$ cat config.mk
export PLATFORM = ihp-sg13g2
export DESIGN_NAME = bcd_serial_display
export DESIGN_NICKNAME = d
export VERILOG_FILES = /design/src/rtl/display_pkg.sv /design/src/rtl/clk_divider.sv /design/src/rtl/bcd_serial_display.sv
export SDC_FILE = /design/constraint.sdc
export NUM_CORES = 1
export LEC_CHECK = 0
export BUFFER_PORTS_ARGS = -buffer_cell sg13g2_buf_2
export CORE_ASPECT_RATIO = 1.4
export CORE_MARGIN = 20
export CORE_UTILIZATION = 42
export CTS_CLUSTER_DIAMETER = 200
export CTS_CLUSTER_SIZE = 5
export DETAILED_ROUTE_END_ITERATION = 7
export SYNTH_ARGS = -nofsm -noshare
export SYNTH_HDL_FRONTEND = slang
export SYNTH_HIERARCHICAL = 1
export SYNTH_SLANG_ARGS = --single-unit
$ cat constraint.sdc
create_clock -name internal_clock -period 1.47 [get_ports internal_clock]
set_input_delay 0.0735 -clock internal_clock [delete_from_list [all_inputs] [get_ports internal_clock]]
set_output_delay 0.0735 -clock internal_clock [all_outputs]
set_load 0.05 [all_outputs]
$ cat src/rtl/display_pkg.sv
// display_pkg: shared FSM state type and BCD constants
// for the serial BCD display driver.
package display_pkg;

  typedef enum logic [1:0] {
    IDLE,
    ARM,
    SHIFT,
    GAP
  } state_t;

  localparam logic [3:0] BLANK_CODE = 4'hF;
  localparam logic [3:0] BCD_MAX    = 4'd9;

  function automatic logic [3:0] clean_digit(
    input logic [3:0] d
  );
    return (d > BCD_MAX) ? BLANK_CODE : d;
  endfunction

endpackage

$ cat src/rtl/clk_divider.sv
// clk_divider: square-wave divider, toggles clk_out every DIV cycles.
// Ports: internal_clock, RST (sync, active high), clk_out.
module clk_divider #(
  parameter int DIV = 2
) (
  input  logic internal_clock,
  input  logic RST,
  output logic clk_out
);

  // DIV=1 still needs a one-bit counter
  localparam int CW = (DIV > 1) ? $clog2(DIV) : 1;
  localparam logic [CW-1:0] LAST = CW'(DIV - 1);

  logic [CW-1:0] cnt;

  always_ff @(posedge internal_clock) begin
    if (RST) begin
      cnt     <= '0;
      clk_out <= 1'b0;
    end else if (cnt == LAST) begin
      cnt     <= '0;
      clk_out <= ~clk_out;
    end else begin
      cnt <= cnt + CW'(1);
    end
  end

endmodule

$ cat src/rtl/bcd_serial_display.sv
// bcd_serial_display: serialises packed BCD digits onto a data/enable
// line with board and bit clocks. Ports: internal_clock, RST, VALUE_BCD,
// START in; VALUE/ENABLE/BOARD_CLOCK/DATA_CLOCK_SIGNAL, BUSY,
// FRAME_DONE, BCD_ERR out.
module bcd_serial_display
  import display_pkg::*;
#(
  parameter int DIGITS     = 4,
  parameter int BCLK_DIV   = 401,
  parameter int SCLK_DIV   = 2001,
  parameter int GAP_BITS   = 4*DIGITS,
  parameter bit CONTINUOUS = 1'b1
) (
  input  logic                internal_clock,
  input  logic                RST,
  input  logic [4*DIGITS-1:0] VALUE_BCD,
  input  logic                START,
  output logic                VALUE_SIGNAL,
  output logic                ENABLE_SIGNAL,
  output logic                BOARD_CLOCK_SIGNAL,
  output logic                DATA_CLOCK_SIGNAL,
  output logic                BUSY,
  output logic                FRAME_DONE,
  output logic                BCD_ERR
);

  localparam int NB   = 4*DIGITS;
  localparam int IW   = $clog2(NB);
  localparam int CNTW = $clog2(NB + GAP_BITS + 1);

  localparam logic [CNTW-1:0] LAST_BIT = CNTW'(NB);
  localparam logic [CNTW-1:0] GAP_END  = CNTW'(NB + GAP_BITS);

  state_t          state;
  logic [NB-1:0]   frame;
  logic [NB-1:0]   clean;
  logic            bad;
  logic [3:0]      dig;
  logic            sclk_q;
  logic            tick;
  logic [CNTW-1:0] cnt;
  logic [IW-1:0]   sel;

  clk_divider #(.DIV(BCLK_DIV)) u_bclk (
    .internal_clock (internal_clock),
    .RST            (RST),
    .clk_out        (BOARD_CLOCK_SIGNAL)
  );

  clk_divider #(.DIV(SCLK_DIV)) u_sclk (
    .internal_clock (internal_clock),
    .RST            (RST),
    .clk_out        (DATA_CLOCK_SIGNAL)
  );

  always_ff @(posedge internal_clock) begin
    if (RST) sclk_q <= 1'b0;
    else     sclk_q <= DATA_CLOCK_SIGNAL;
  end

  assign tick = DATA_CLOCK_SIGNAL & ~sclk_q;

  // blank out-of-range digits at latch time
  always_comb begin
    clean = '0;
    bad   = 1'b0;
    dig   = '0;
    for (int k = 0; k < DIGITS; k++) begin
      dig              = VALUE_BCD[4*k +: 4];
      clean[4*k +: 4]  = clean_digit(dig);
      bad              = bad | (dig > BCD_MAX);
    end
  end

  // digit-ascending, MSB-first within a digit: flip low two bits
  assign sel = cnt[IW-1:0] ^ IW'(3);

  always_ff @(posedge internal_clock) begin
    if (RST) begin
      state         <= IDLE;
      frame         <= '0;
      cnt           <= '0;
      VALUE_SIGNAL  <= 1'b0;
      ENABLE_SIGNAL <= 1'b0;
      BUSY          <= 1'b0;
      FRAME_DONE    <= 1'b0;
      BCD_ERR       <= 1'b0;
    end else begin
      FRAME_DONE <= 1'b0;
      BCD_ERR    <= 1'b0;
      unique case (state)
        IDLE: begin
          // a request coinciding with FRAME_DONE is dropped
          if (CONTINUOUS || (START && !FRAME_DONE)) begin
            state   <= ARM;
            frame   <= clean;
            BCD_ERR <= bad;
            cnt     <= '0;
            BUSY    <= 1'b1;
          end
        end
        ARM: begin
          if (tick) begin
            state         <= SHIFT;
            VALUE_SIGNAL  <= frame[sel];
            ENABLE_SIGNAL <= 1'b1;
            cnt           <= cnt + CNTW'(1);
          end
        end
        SHIFT: begin
          if (tick) begin
            if (cnt == LAST_BIT) begin
              state         <= GAP;
              VALUE_SIGNAL  <= 1'b0;
              ENABLE_SIGNAL <= 1'b0;
            end else begin
              VALUE_SIGNAL <= frame[sel];
            end
            cnt <= cnt + CNTW'(1);
          end
        end
        GAP: begin
          if (tick) begin
            if (cnt == GAP_END) begin
              FRAME_DONE <= 1'b1;
              if (CONTINUOUS) begin
                state   <= ARM;
                frame   <= clean;
                BCD_ERR <= bad;
                cnt     <= '0;
              end else begin
                state <= IDLE;
                BUSY  <= 1'b0;
              end
            end else begin
              cnt <= cnt + CNTW'(1);
            end
          end
        end
        default: state <= IDLE;
      endcase
    end
  end

endmodule

==> results.py, run 1 <==
metrics = {
    "run_status": {
        "status": "completed",
    },
    "synthesis": {
        "synth_top_cell_by_area": "dfrbpq_1",
        "synth_ff_type": "dfrbpq_1",
        "post_synth_inst_count": 280,
        "mappedNetlistArea_mm2": 0.00494,
        "yosys-top-cells-area": "dfrbpq_1, nand2_1, o21ai_1",
        "synth.top_cell.area_share_pct": 51.6,
        "yosys_warnings": 5,
        "synth.avg_cell_area_um2": 17.6,
        "yosysSeqAreaShare_pct": 51.6,
        "netlist-cell-type-count": 35,
        "synth.ff_latch_count": 52,
    },
    "die": {
        "die-width_um": 132,
        "top_level_ports": 26,
        "initial_core_util_pct": 43.4,
        "die_area_mm2": 0.0222,
        "tapCellCount": 0,
        "placeableCoreArea_mm2": 0.0114,
        "die-height_um": 168,
        "std_cell_rows": 33,
    },
    "cts": {
        "ctsLongestPathBuffers": 2,
        "numCtsBuffers": 9,
        "count_of_h_tree_levels_built_during_cts": 3,
        "cts.hold.buffers_added": 0,
        "clock_sinks": 52,
        "tritoncts": "built",
        "cts.repair_timing.setup_buffer_count": 0,
        "ctsRootBufferMaster": "buf_4",
        "number_of_resized_instances_in_the_post_cts_repair_step": 0,
        "worst_skew_pair.late_latency_ns": 0.23,
        "path_clk_slew_ns": 0.05,
    },
    "setup_path": {
        "r2r-start": "cnt[0]",
        "worstSetupEndpointType": "flip-flop",
        "critPathTopFamily": "simple AND/OR/NAND/NOR gates",
        "r2r_cells": 7,
        "timing.critical_path.mode_cell": "buf_1",
        "cp_data_required_time_ns": 1.58,
        "r2r_end": "frame[2]",
        "critPathArrivalTime_ns": 1.37,
        "critical_path.cell_chain": "or4_1 -> nor4_2 -> buf_1 -> nor2_2 -> buf_1 -> nand2_1 -> a21oi_1",
        "timing_worst_setup_path_type": "reg2reg",
        "timing.critical_path.depth": 7,
        "critical_path.max_stage_delay_ns": 0.28,
        "critical-path-slowest-cell": "or4_1",
        "timing.reg2reg.setup_slack_ns": 0.21,
        "crit_buf_inv": 2,
        "worstSetupStartpointType": "flip-flop",
        "critical_path_peak_fanout": 6,
    },
    "routing": {
        "detail_route.wirelength_mm": 7.62,
        "via_total_after_detailed_routing": 2012,
        "drtAntennaViolNets": 0,
        "drt_drc_violations_left": 0,
        "drt_iter0_markers": 99,
        "wl_metal2_mm": 4.72,
        "route.top_layer_used": "Metal4",
        "routed-wl-metal3_mm": 2.72,
        "first_pass_iters": 4,
        "route.detailed.wl_per_inst_um": 20.4,
        "per_cell_via_count_in_the_routed_design": 5.39,
        "route.metal4.wl_um": 181,
    },
    "timing": {
        "final.period_utilization_pct": 85.9,
        "max-slew-margin-rel_pct": 87.9,
        "report.final.hold_viol_count": 0,
        "setup_tns_ns": 0,
        "max_freq_mhz": 792,
        "worst_slew_pin_slew_ns": 0.303,
        "drv_fanout": 0,
        "final.setup_skew_ns": 0.00484,
        "shortest_period_the_worst_path_allows_ns": 1.26,
        "setup_violations": 0,
        "grt_setup_unrepaired": "false",
        "post-route-worst-setup-slack_ns": 0.208,
        "slew_violations": 0,
        "fin_worst_hold_slack_ns": 0.0181,
    },
    "job": {
        "drv.max_cap_violation_count": 0,
    },
    "global_routing": {
        "antenna_violations_before_repair": 0,
        "grt.overflow.total": 0,
        "grt_max_degree": 9,
        "grt_pass1_vias": 2110,
        "groute.usage.overall_pct": 5.10,
        "global_route_wire_length_before_repair_mm": 12.7,
    },
    "final_layout": {
        "layout_cells_excl_fill": 373,
        "post_route_cells_drive_above_1_share_pct": 14.2,
        "most-common-layout-cells": "dfrbpq_1, tiehi, nand2_1, buf_2, nor2_1",
        "nNetsFinal": 390,
        "finalCoreUtilization_pct": 49.4,
        "syn_to_final_growth_pct": 13.7,
        "antenna_cells": 0,
        "final.fill_count": 686,
        "stdcell_area_mm2": 0.00562,
    },
    "min_path": {
        "min_path_type": "in2reg",
        "hold_end": "u_sclk/cnt[10]",
        "min_path_cells": 2,
        "timing.hold.worst.start": "RST",
    },
    "pwr": {
        "total_leakage_power_nw": 375,
        "power_density_mw_per_mm2": 475,
        "power_report.internal_total_mw": 2.26,
        "sequentialPowerShare_pct": 74.6,
        "pwr-share-clk_pct": 19.9,
        "peakVddDrop_uv": 1890,
        "switching_share_pct": 15.5,
        "comb_power_share_pct": 5.5,
        "power_total_mw": 2.67,
        "power_switching_uw": 414,
    },
    "placed_design": {
        "numPortBuffers": 24,
        "numPlacedInstances": 360,
        "place.detailed.hpwl_mm": 6.00,
        "gpl.final_weighted_congestion": 0.466,
        "place_worst_setup_slack_ns": 0.204,
        "dpl_cell_area_mm2": 0.00546,
    },
}
[synthesized netlist by cell type, types with 6 or more instances]
library cell  count
dfrbpq_1         52
nand2_1          27
nor2_1           24
o21ai_1          21
a21oi_1          20
nor3_1           20
nor2_2           10
xor2_1           10
inv_1             9
xnor2_1           9
nand3_1           7
nand2b_1          6
[registers in the layout, summed over array words and instances (netlist names), 2 cells and up]
name        cells
frame          16
u_sclk/cnt     11
u_bclk/cnt      9
cnt             6
state           2
[final cells by class]
class	instances	area [um2]	share of cell area (%)
timing repair buffer	43	359	6.40
clock buffer	9	131	2.33
tie	52	377	6.72
clock inverter	4	21.8	0.388
multi-input combinational	204	2130	38.0
inverter	9	49.0	0.872
sequential	52	2550	45.3
[worst max-delay path by stage]
stage / start / to / slack (ns)
after global placement: cnt[0] / frame[1] / 0.21
after global routing: cnt[0] / frame[9] / 0.1
after detailed placement: cnt[1] / frame[9] / 0.20
after CTS: cnt[1] / frame[2] / 0.19
final: cnt[0] / frame[2] / 0.21
after floorplan: u_sclk/clk_out / frame[0] / 0.20
[power by group through the flow]
stage               combinational (mW)  clock, mW  sequential (mW)
floorplan                        0.105          0             2.02
global placement                 0.144          0             2.02
detailed placement               0.146          0             2.02
CTS                              0.147      0.559             1.99
global route                     0.168      0.611             1.99
finish                           0.147      0.532             1.99
[cells by family after synthesis]
family | share of synthesized area, %
other | 0.441
xor gates and xnor gates | 5.58
buffers and inverters | 4.85
AOI/OAI and AO/OA | 9.25
and+or+nand+nor | 24.9
muxes | 3.38
DFF | 51.6
[layer usage]
layer / vias up / track usage (%)
Metal4: 0 / 0
Metal2: 846 / 15.1
Metal5: - / 0
Metal1: 1142 / -
Metal3: 24 / 6.49
Note: power is estimated with default switching activity, not from simulation.
==> inputs of run 2 (changes only) <==
--- a/config.mk
+++ b/config.mk
@@ -8,10 +8,12 @@
 export BUFFER_PORTS_ARGS = -buffer_cell sg13g2_buf_2
 export CORE_ASPECT_RATIO = 1.4
 export CORE_MARGIN = 20
-export CORE_UTILIZATION = 42
+export CORE_UTILIZATION = 55
+export CTS_BUF_LIST = sg13g2_buf_4 sg13g2_buf_8 sg13g2_buf_16
 export CTS_CLUSTER_DIAMETER = 200
 export CTS_CLUSTER_SIZE = 5
 export DETAILED_ROUTE_END_ITERATION = 7
+export PLACE_DENSITY_LB_ADDON = 0.1
 export SYNTH_ARGS = -nofsm -noshare
 export SYNTH_HDL_FRONTEND = slang
 export SYNTH_HIERARCHICAL = 1
==> results.py, run 2 (synthesized netlist as in run 1, its figures left out) <==
metrics = {
    "run_status": {
        "status": "completed",
    },
    "timing": {
        "final.setup_skew_ns": 0.00318,
        "grt_setup_unrepaired": "false",
        "slew_violations": 0,
        "max_freq_mhz": 777,
        "setup_violations": 0,
        "report.final.hold_viol_count": 0,
        "worst_slew_pin_slew_ns": 0.389,
        "final.period_utilization_pct": 87.5,
        "max-slew-margin-rel_pct": 84.5,
        "setup_tns_ns": 0,
        "shortest_period_the_worst_path_allows_ns": 1.29,
        "post-route-worst-setup-slack_ns": 0.183,
        "drv_fanout": 0,
    },
    "final_layout": {
        "nNetsFinal": 388,
        "antenna_cells": 0,
        "registers.top_by_ff_count": "frame",
        "most-common-layout-cells": "dfrbpq_1, tiehi, nand2_1, buf_2, nor2_1",
        "largest_registers": "frame x16, u_sclk/cnt x11, u_bclk/cnt x9",
        "largest_register_ff_count": 16,
        "post_route_cells_drive_above_1_share_pct": 14.3,
        "syn_to_final_growth_pct": 13.7,
    },
    "die": {
        "placeableCoreArea_mm2": 0.00843,
        "die_area_mm2": 0.0183,
        "std_cell_rows": 28,
        "die-height_um": 152,
        "top_level_ports": 26,
        "die-width_um": 120,
        "initial_core_util_pct": 58.6,
        "tapCellCount": 0,
    },
    "setup_path": {
        "beginning_of_the_critical_path": "cnt[0]",
        "critical_path.max_stage_delay_ns": 0.26,
        "cp_data_required_time_ns": 1.57,
        "critical-path-slowest-cell": "or4_1",
        "r2r-start": "cnt[0]",
        "critical_path.cell_chain": "or4_1 -> nor4_2 -> or2_1 -> buf_1 -> o21ai_1 -> a21oi_1",
        "r2r_cells": 6,
        "worstSetupEndpointType": "flip-flop",
        "critPathArrivalTime_ns": 1.39,
        "worstSetupStartpointType": "flip-flop",
        "critical_path_peak_fanout": 6,
        "timing_worst_setup_path_type": "reg2reg",
        "timing.reg2reg.setup_slack_ns": 0.18,
    },
    "global_routing": {
        "metal4_usage_pct": 0,
        "grt_max_degree": 9,
        "gr-max-usage-layer": "Metal2",
        "grt_use_metal3_pct": 6.98,
        "grt_pass1_vias": 2008,
        "grt.overflow.total": 0,
        "antenna_violations_before_repair": 0,
        "global_route_wire_length_before_repair_mm": 12.1,
        "globalRoutemetal2Util_pct": 17.8,
        "groute.usage.overall_pct": 5.90,
    },
    "cts": {
        "tritoncts": "built",
        "count_of_h_tree_levels_built_during_cts": 3,
        "path_clk_slew_ns": 0.05,
        "clock_sinks": 52,
        "cts.repair_timing.setup_buffer_count": 0,
        "ctsLongestPathBuffers": 2,
        "worst_skew_pair.late_latency_ns": 0.23,
        "number_of_resized_instances_in_the_post_cts_repair_step": 0,
        "cts.hold.buffers_added": 0,
        "ctsRootBufferMaster": "buf_4",
        "numCtsBuffers": 9,
    },
    "routing": {
        "via_total_after_detailed_routing": 2075,
        "drt_drc_violations_left": 0,
        "first_pass_iters": 4,
        "per_cell_via_count_in_the_routed_design": 5.59,
        "drtAntennaViolNets": 0,
        "route.detailed.wl_per_inst_um": 20.1,
        "drt_iter0_markers": 133,
        "detail_route.wirelength_mm": 7.44,
    },
    "placed_design": {
        "place.detailed.hpwl_mm": 5.95,
        "place_worst_setup_slack_ns": 0.210,
        "gpl.final_weighted_congestion": 0.453,
        "numPortBuffers": 24,
    },
    "min_path": {
        "min_path_type": "in2reg",
        "min_path_cells": 3,
        "timing.hold.worst.start": "VALUE_BCD[3]",
    },
    "job": {
        "drv.max_cap_violation_count": 0,
    },
    "pwr": {
        "power_density_mw_per_mm2": 476,
        "total_leakage_power_nw": 201,
        "peakVddDrop_uv": 7290,
    },
}
run 2: changes by cell type in the layout (fill, tap and decap cells not counted), sizes merged:
cell,delta
buf,-2
run 2: area by class of cell:
type,count,area [um2]
Inverter,9,49.0
Clock buffer,9,131
Multi-Input combinational cell,204,2130
Clock inverter,4,21.8
Sequential cell,52,2550
Fill cell,409,2820
Tie cell,52,377
Timing Repair Buffer,41,359
run 2: critical path: cells and delay by family, from the launching register on:
family / cells / cell delay (ns)
simple gates: 3 / 0.67
flops: 1 / 0.18
compound gates: 2 / 0.15
buf+inv: 1 / 0.14
run 2: routing by layer:
layer	vias up	routed length, um
Metal1	1141	-
Metal2	890	4700
Metal3	44	2500
Metal4	0	244
Metal5	-	0
run 2: per-stage QoR:
stage | cells | util (%) | total power [mW] | cell area, um2 | hold WS (ns)
after floorplan | 329 | - | 2.12 | 5300 | 0.126
after global placement | 358 | 64.8 | 2.16 | 5460 | 0.283
final | 371 | 66.6 | 2.67 | 5620 | 0.0429
after detailed placement | 358 | 64.8 | 2.16 | 5460 | 0.287
after global routing | 371 | 66.6 | 2.77 | 5620 | 0.0329
after CTS | 371 | 66.6 | 2.69 | 5620 | 0.0338
run 2: power breakdown:
| group | switching (mW) | internal, mW |
|---|---|---|
| clock network | 0.301 | 0.234 |
| registers | 0.0266 | 1.96 |
| logic | 0.0895 | 0.0588 |
| total | 0.417 | 2.26 |
run 2: path summary, 6_finish.rpt:
| path | endpoint |
|---|---|
| worst max-delay path | frame[14] |
| worst max register to register | frame[14] |
| worst min-delay path | frame[3] |
| worst min register to register | frame[3] |
==> inputs of run 3 (changes only) <==
==> constraint.sdc (replaced) <==
create_clock -name internal_clock -period 1.5 [get_ports internal_clock]
set_input_delay 0.075 -clock internal_clock [delete_from_list [all_inputs] [get_ports internal_clock]]
set_output_delay 0.075 -clock internal_clock [all_outputs]
set_load 0.05 [all_outputs]
==> results.py, run 3 (synthesized netlist as in run 1, its figures left out) <==
metrics = {
    "placed_design": {
        "gpl.final_weighted_congestion": 0.460,
        "place.detailed.hpwl_mm": 5.80,
        "numPortBuffers": 24,
        "dpl_cell_area_mm2": 0.00547,
        "place_worst_setup_slack_ns": 0.194,
    },
    "final_layout": {
        "final-seq-area_mm2": 0.00255,
        "syn_to_final_growth_pct": 14.2,
        "largest_registers": "frame x16, u_sclk/cnt x11, u_bclk/cnt x9",
        "stdcell_area_mm2": 0.00564,
        "final.fill_count": 424,
        "registers.top_by_ff_count": "frame",
        "largest_register_ff_count": 16,
        "multi_input_area_mm2": 0.00213,
        "nNetsFinal": 390,
        "post_route_cells_drive_above_1_share_pct": 14.2,
        "antenna_cells": 0,
        "most-common-layout-cells": "dfrbpq_1, tiehi, nand2_1, buf_2, nor2_1",
    },
    "timing": {
        "shortest_period_the_worst_path_allows_ns": 1.35,
        "setup_violations": 0,
        "max_freq_mhz": 743,
        "post-route-worst-setup-slack_ns": 0.153,
        "final.setup_skew_ns": 0.00638,
        "worst_slew_pin_slew_ns": 0.270,
        "drv_fanout": 0,
        "slew_violations": 0,
        "final.period_utilization_pct": 89.8,
        "grt_setup_unrepaired": "false",
        "report.final.hold_viol_count": 0,
        "setup_tns_ns": 0,
        "max-slew-margin-rel_pct": 89.2,
    },
    "die": {
        "initial_core_util_pct": 58.6,
        "die_area_mm2": 0.0183,
        "tapCellCount": 0,
        "die-width_um": 120,
        "placeableCoreArea_mm2": 0.00843,
        "std_cell_rows": 28,
        "die-height_um": 152,
        "top_level_ports": 26,
    },
    "routing": {
        "routed-wl-metal3_mm": 2.49,
        "route.detailed.wl_per_inst_um": 19.9,
        "drt_iter0_markers": 116,
        "route.metal4.wl_um": 244,
        "drt_drc_violations_left": 0,
        "per_cell_via_count_in_the_routed_design": 5.54,
        "wl_metal2_mm": 4.67,
        "drtAntennaViolNets": 0,
        "first_pass_iters": 4,
        "detail_route.wirelength_mm": 7.41,
        "via_total_after_detailed_routing": 2067,
    },
    "global_routing": {
        "gr-max-usage-layer": "Metal2",
        "globalRoutemetal2Util_pct": 18.1,
        "metal4_usage_pct": 0,
        "antenna_violations_before_repair": 0,
        "global_route_wire_length_before_repair_mm": 12.4,
        "grt_use_metal3_pct": 7.44,
        "grt.overflow.total": 0,
        "grt_pass1_vias": 2081,
        "grt_max_degree": 9,
        "groute.usage.overall_pct": 6.08,
    },
    "setup_path": {
        "cp_data_required_time_ns": 1.60,
        "critical_path_peak_fanout": 6,
        "timing_worst_setup_path_type": "reg2reg",
        "worstSetupStartpointType": "flip-flop",
        "worstSetupEndpointType": "flip-flop",
        "critPathArrivalTime_ns": 1.45,
    },
    "cts": {
        "count_of_h_tree_levels_built_during_cts": 3,
        "path_clk_slew_ns": 0.05,
        "number_of_resized_instances_in_the_post_cts_repair_step": 0,
        "tritoncts": "built",
        "numCtsBuffers": 9,
        "worst_skew_pair.late_latency_ns": 0.23,
        "ctsLongestPathBuffers": 2,
        "ctsRootBufferMaster": "buf_4",
        "clock_sinks": 52,
        "cts.repair_timing.setup_buffer_count": 0,
        "cts.hold.buffers_added": 1,
    },
    "pwr": {
        "total_leakage_power_nw": 196,
        "peakVddDrop_uv": 3850,
        "power_density_mw_per_mm2": 465,
        "power_total_mw": 2.62,
    },
    "run_status": {
        "status": "completed",
    },
    "min_path": {
        "min_path_type": "in2reg",
    },
    "job": {
        "drv.max_cap_violation_count": 0,
    },
}
[run 3: changes by cell type in the layout (fill, tap and decap cells not counted)]
| cell | before | now |
|---|---|---|
| buf_1 | 15 | 16 |
| dlygate4sd3_1 | 0 | 1 |
[run 3: path summary, 6_finish.rpt]
path	startpoint	to	slack (ns)	cells after the start
setup reg to reg	cnt[0]	frame[4]	0.15	6
hold / removal	VALUE_BCD[11]	frame[11]	0.03	3
setup / recovery	cnt[0]	frame[4]	0.15	6
hold reg to reg	frame[1]	frame[1]	0.30	2
[run 3: per-stage QoR]
stage | util (%) | hold WS, ns | std cells
after floorplan | - | 0.128 | 329
after global placement | 64.9 | 0.251 | 359
after detailed placement | 64.9 | 0.253 | 359
after CTS | 66.9 | 0.0180 | 373
after global routing | 66.9 | 0.0113 | 373
final | 66.9 | 0.0309 | 373
[run 3: power by group]
part           internal, mW  total [mW]  switching, mW
combinational        0.0590       0.147         0.0878
sequential             1.92        1.95         0.0264
clock                 0.229       0.523          0.294
[run 3: area by class of cell]
| cell class | instances | area share, % |
|---|---|---|
| flip-flops and latches | 52 | 45.2 |
| multi-input cells | 204 | 37.8 |
| repair buffers | 43 | 6.79 |
| tie cells | 52 | 6.69 |
| clock buffers | 9 | 2.32 |
| inverters | 9 | 0.868 |
| clock inverters | 4 | 0.386 |
[run 3: metal layers]
metal	part of all wire (%)	up-vias
Metal2	63	874
Metal5	0	-
Metal4	3.3	0
Metal1	-	1152
Metal3	34	41
[run 3: critical path, cell delays in order (launching register included)]
cell and delay [ns]:
dfrbpq_1 0.18, or4_1 0.27, nor4_2 0.25, or2_1 0.22, buf_1 0.15, nor2_1 0.05
nor3_1 0.09
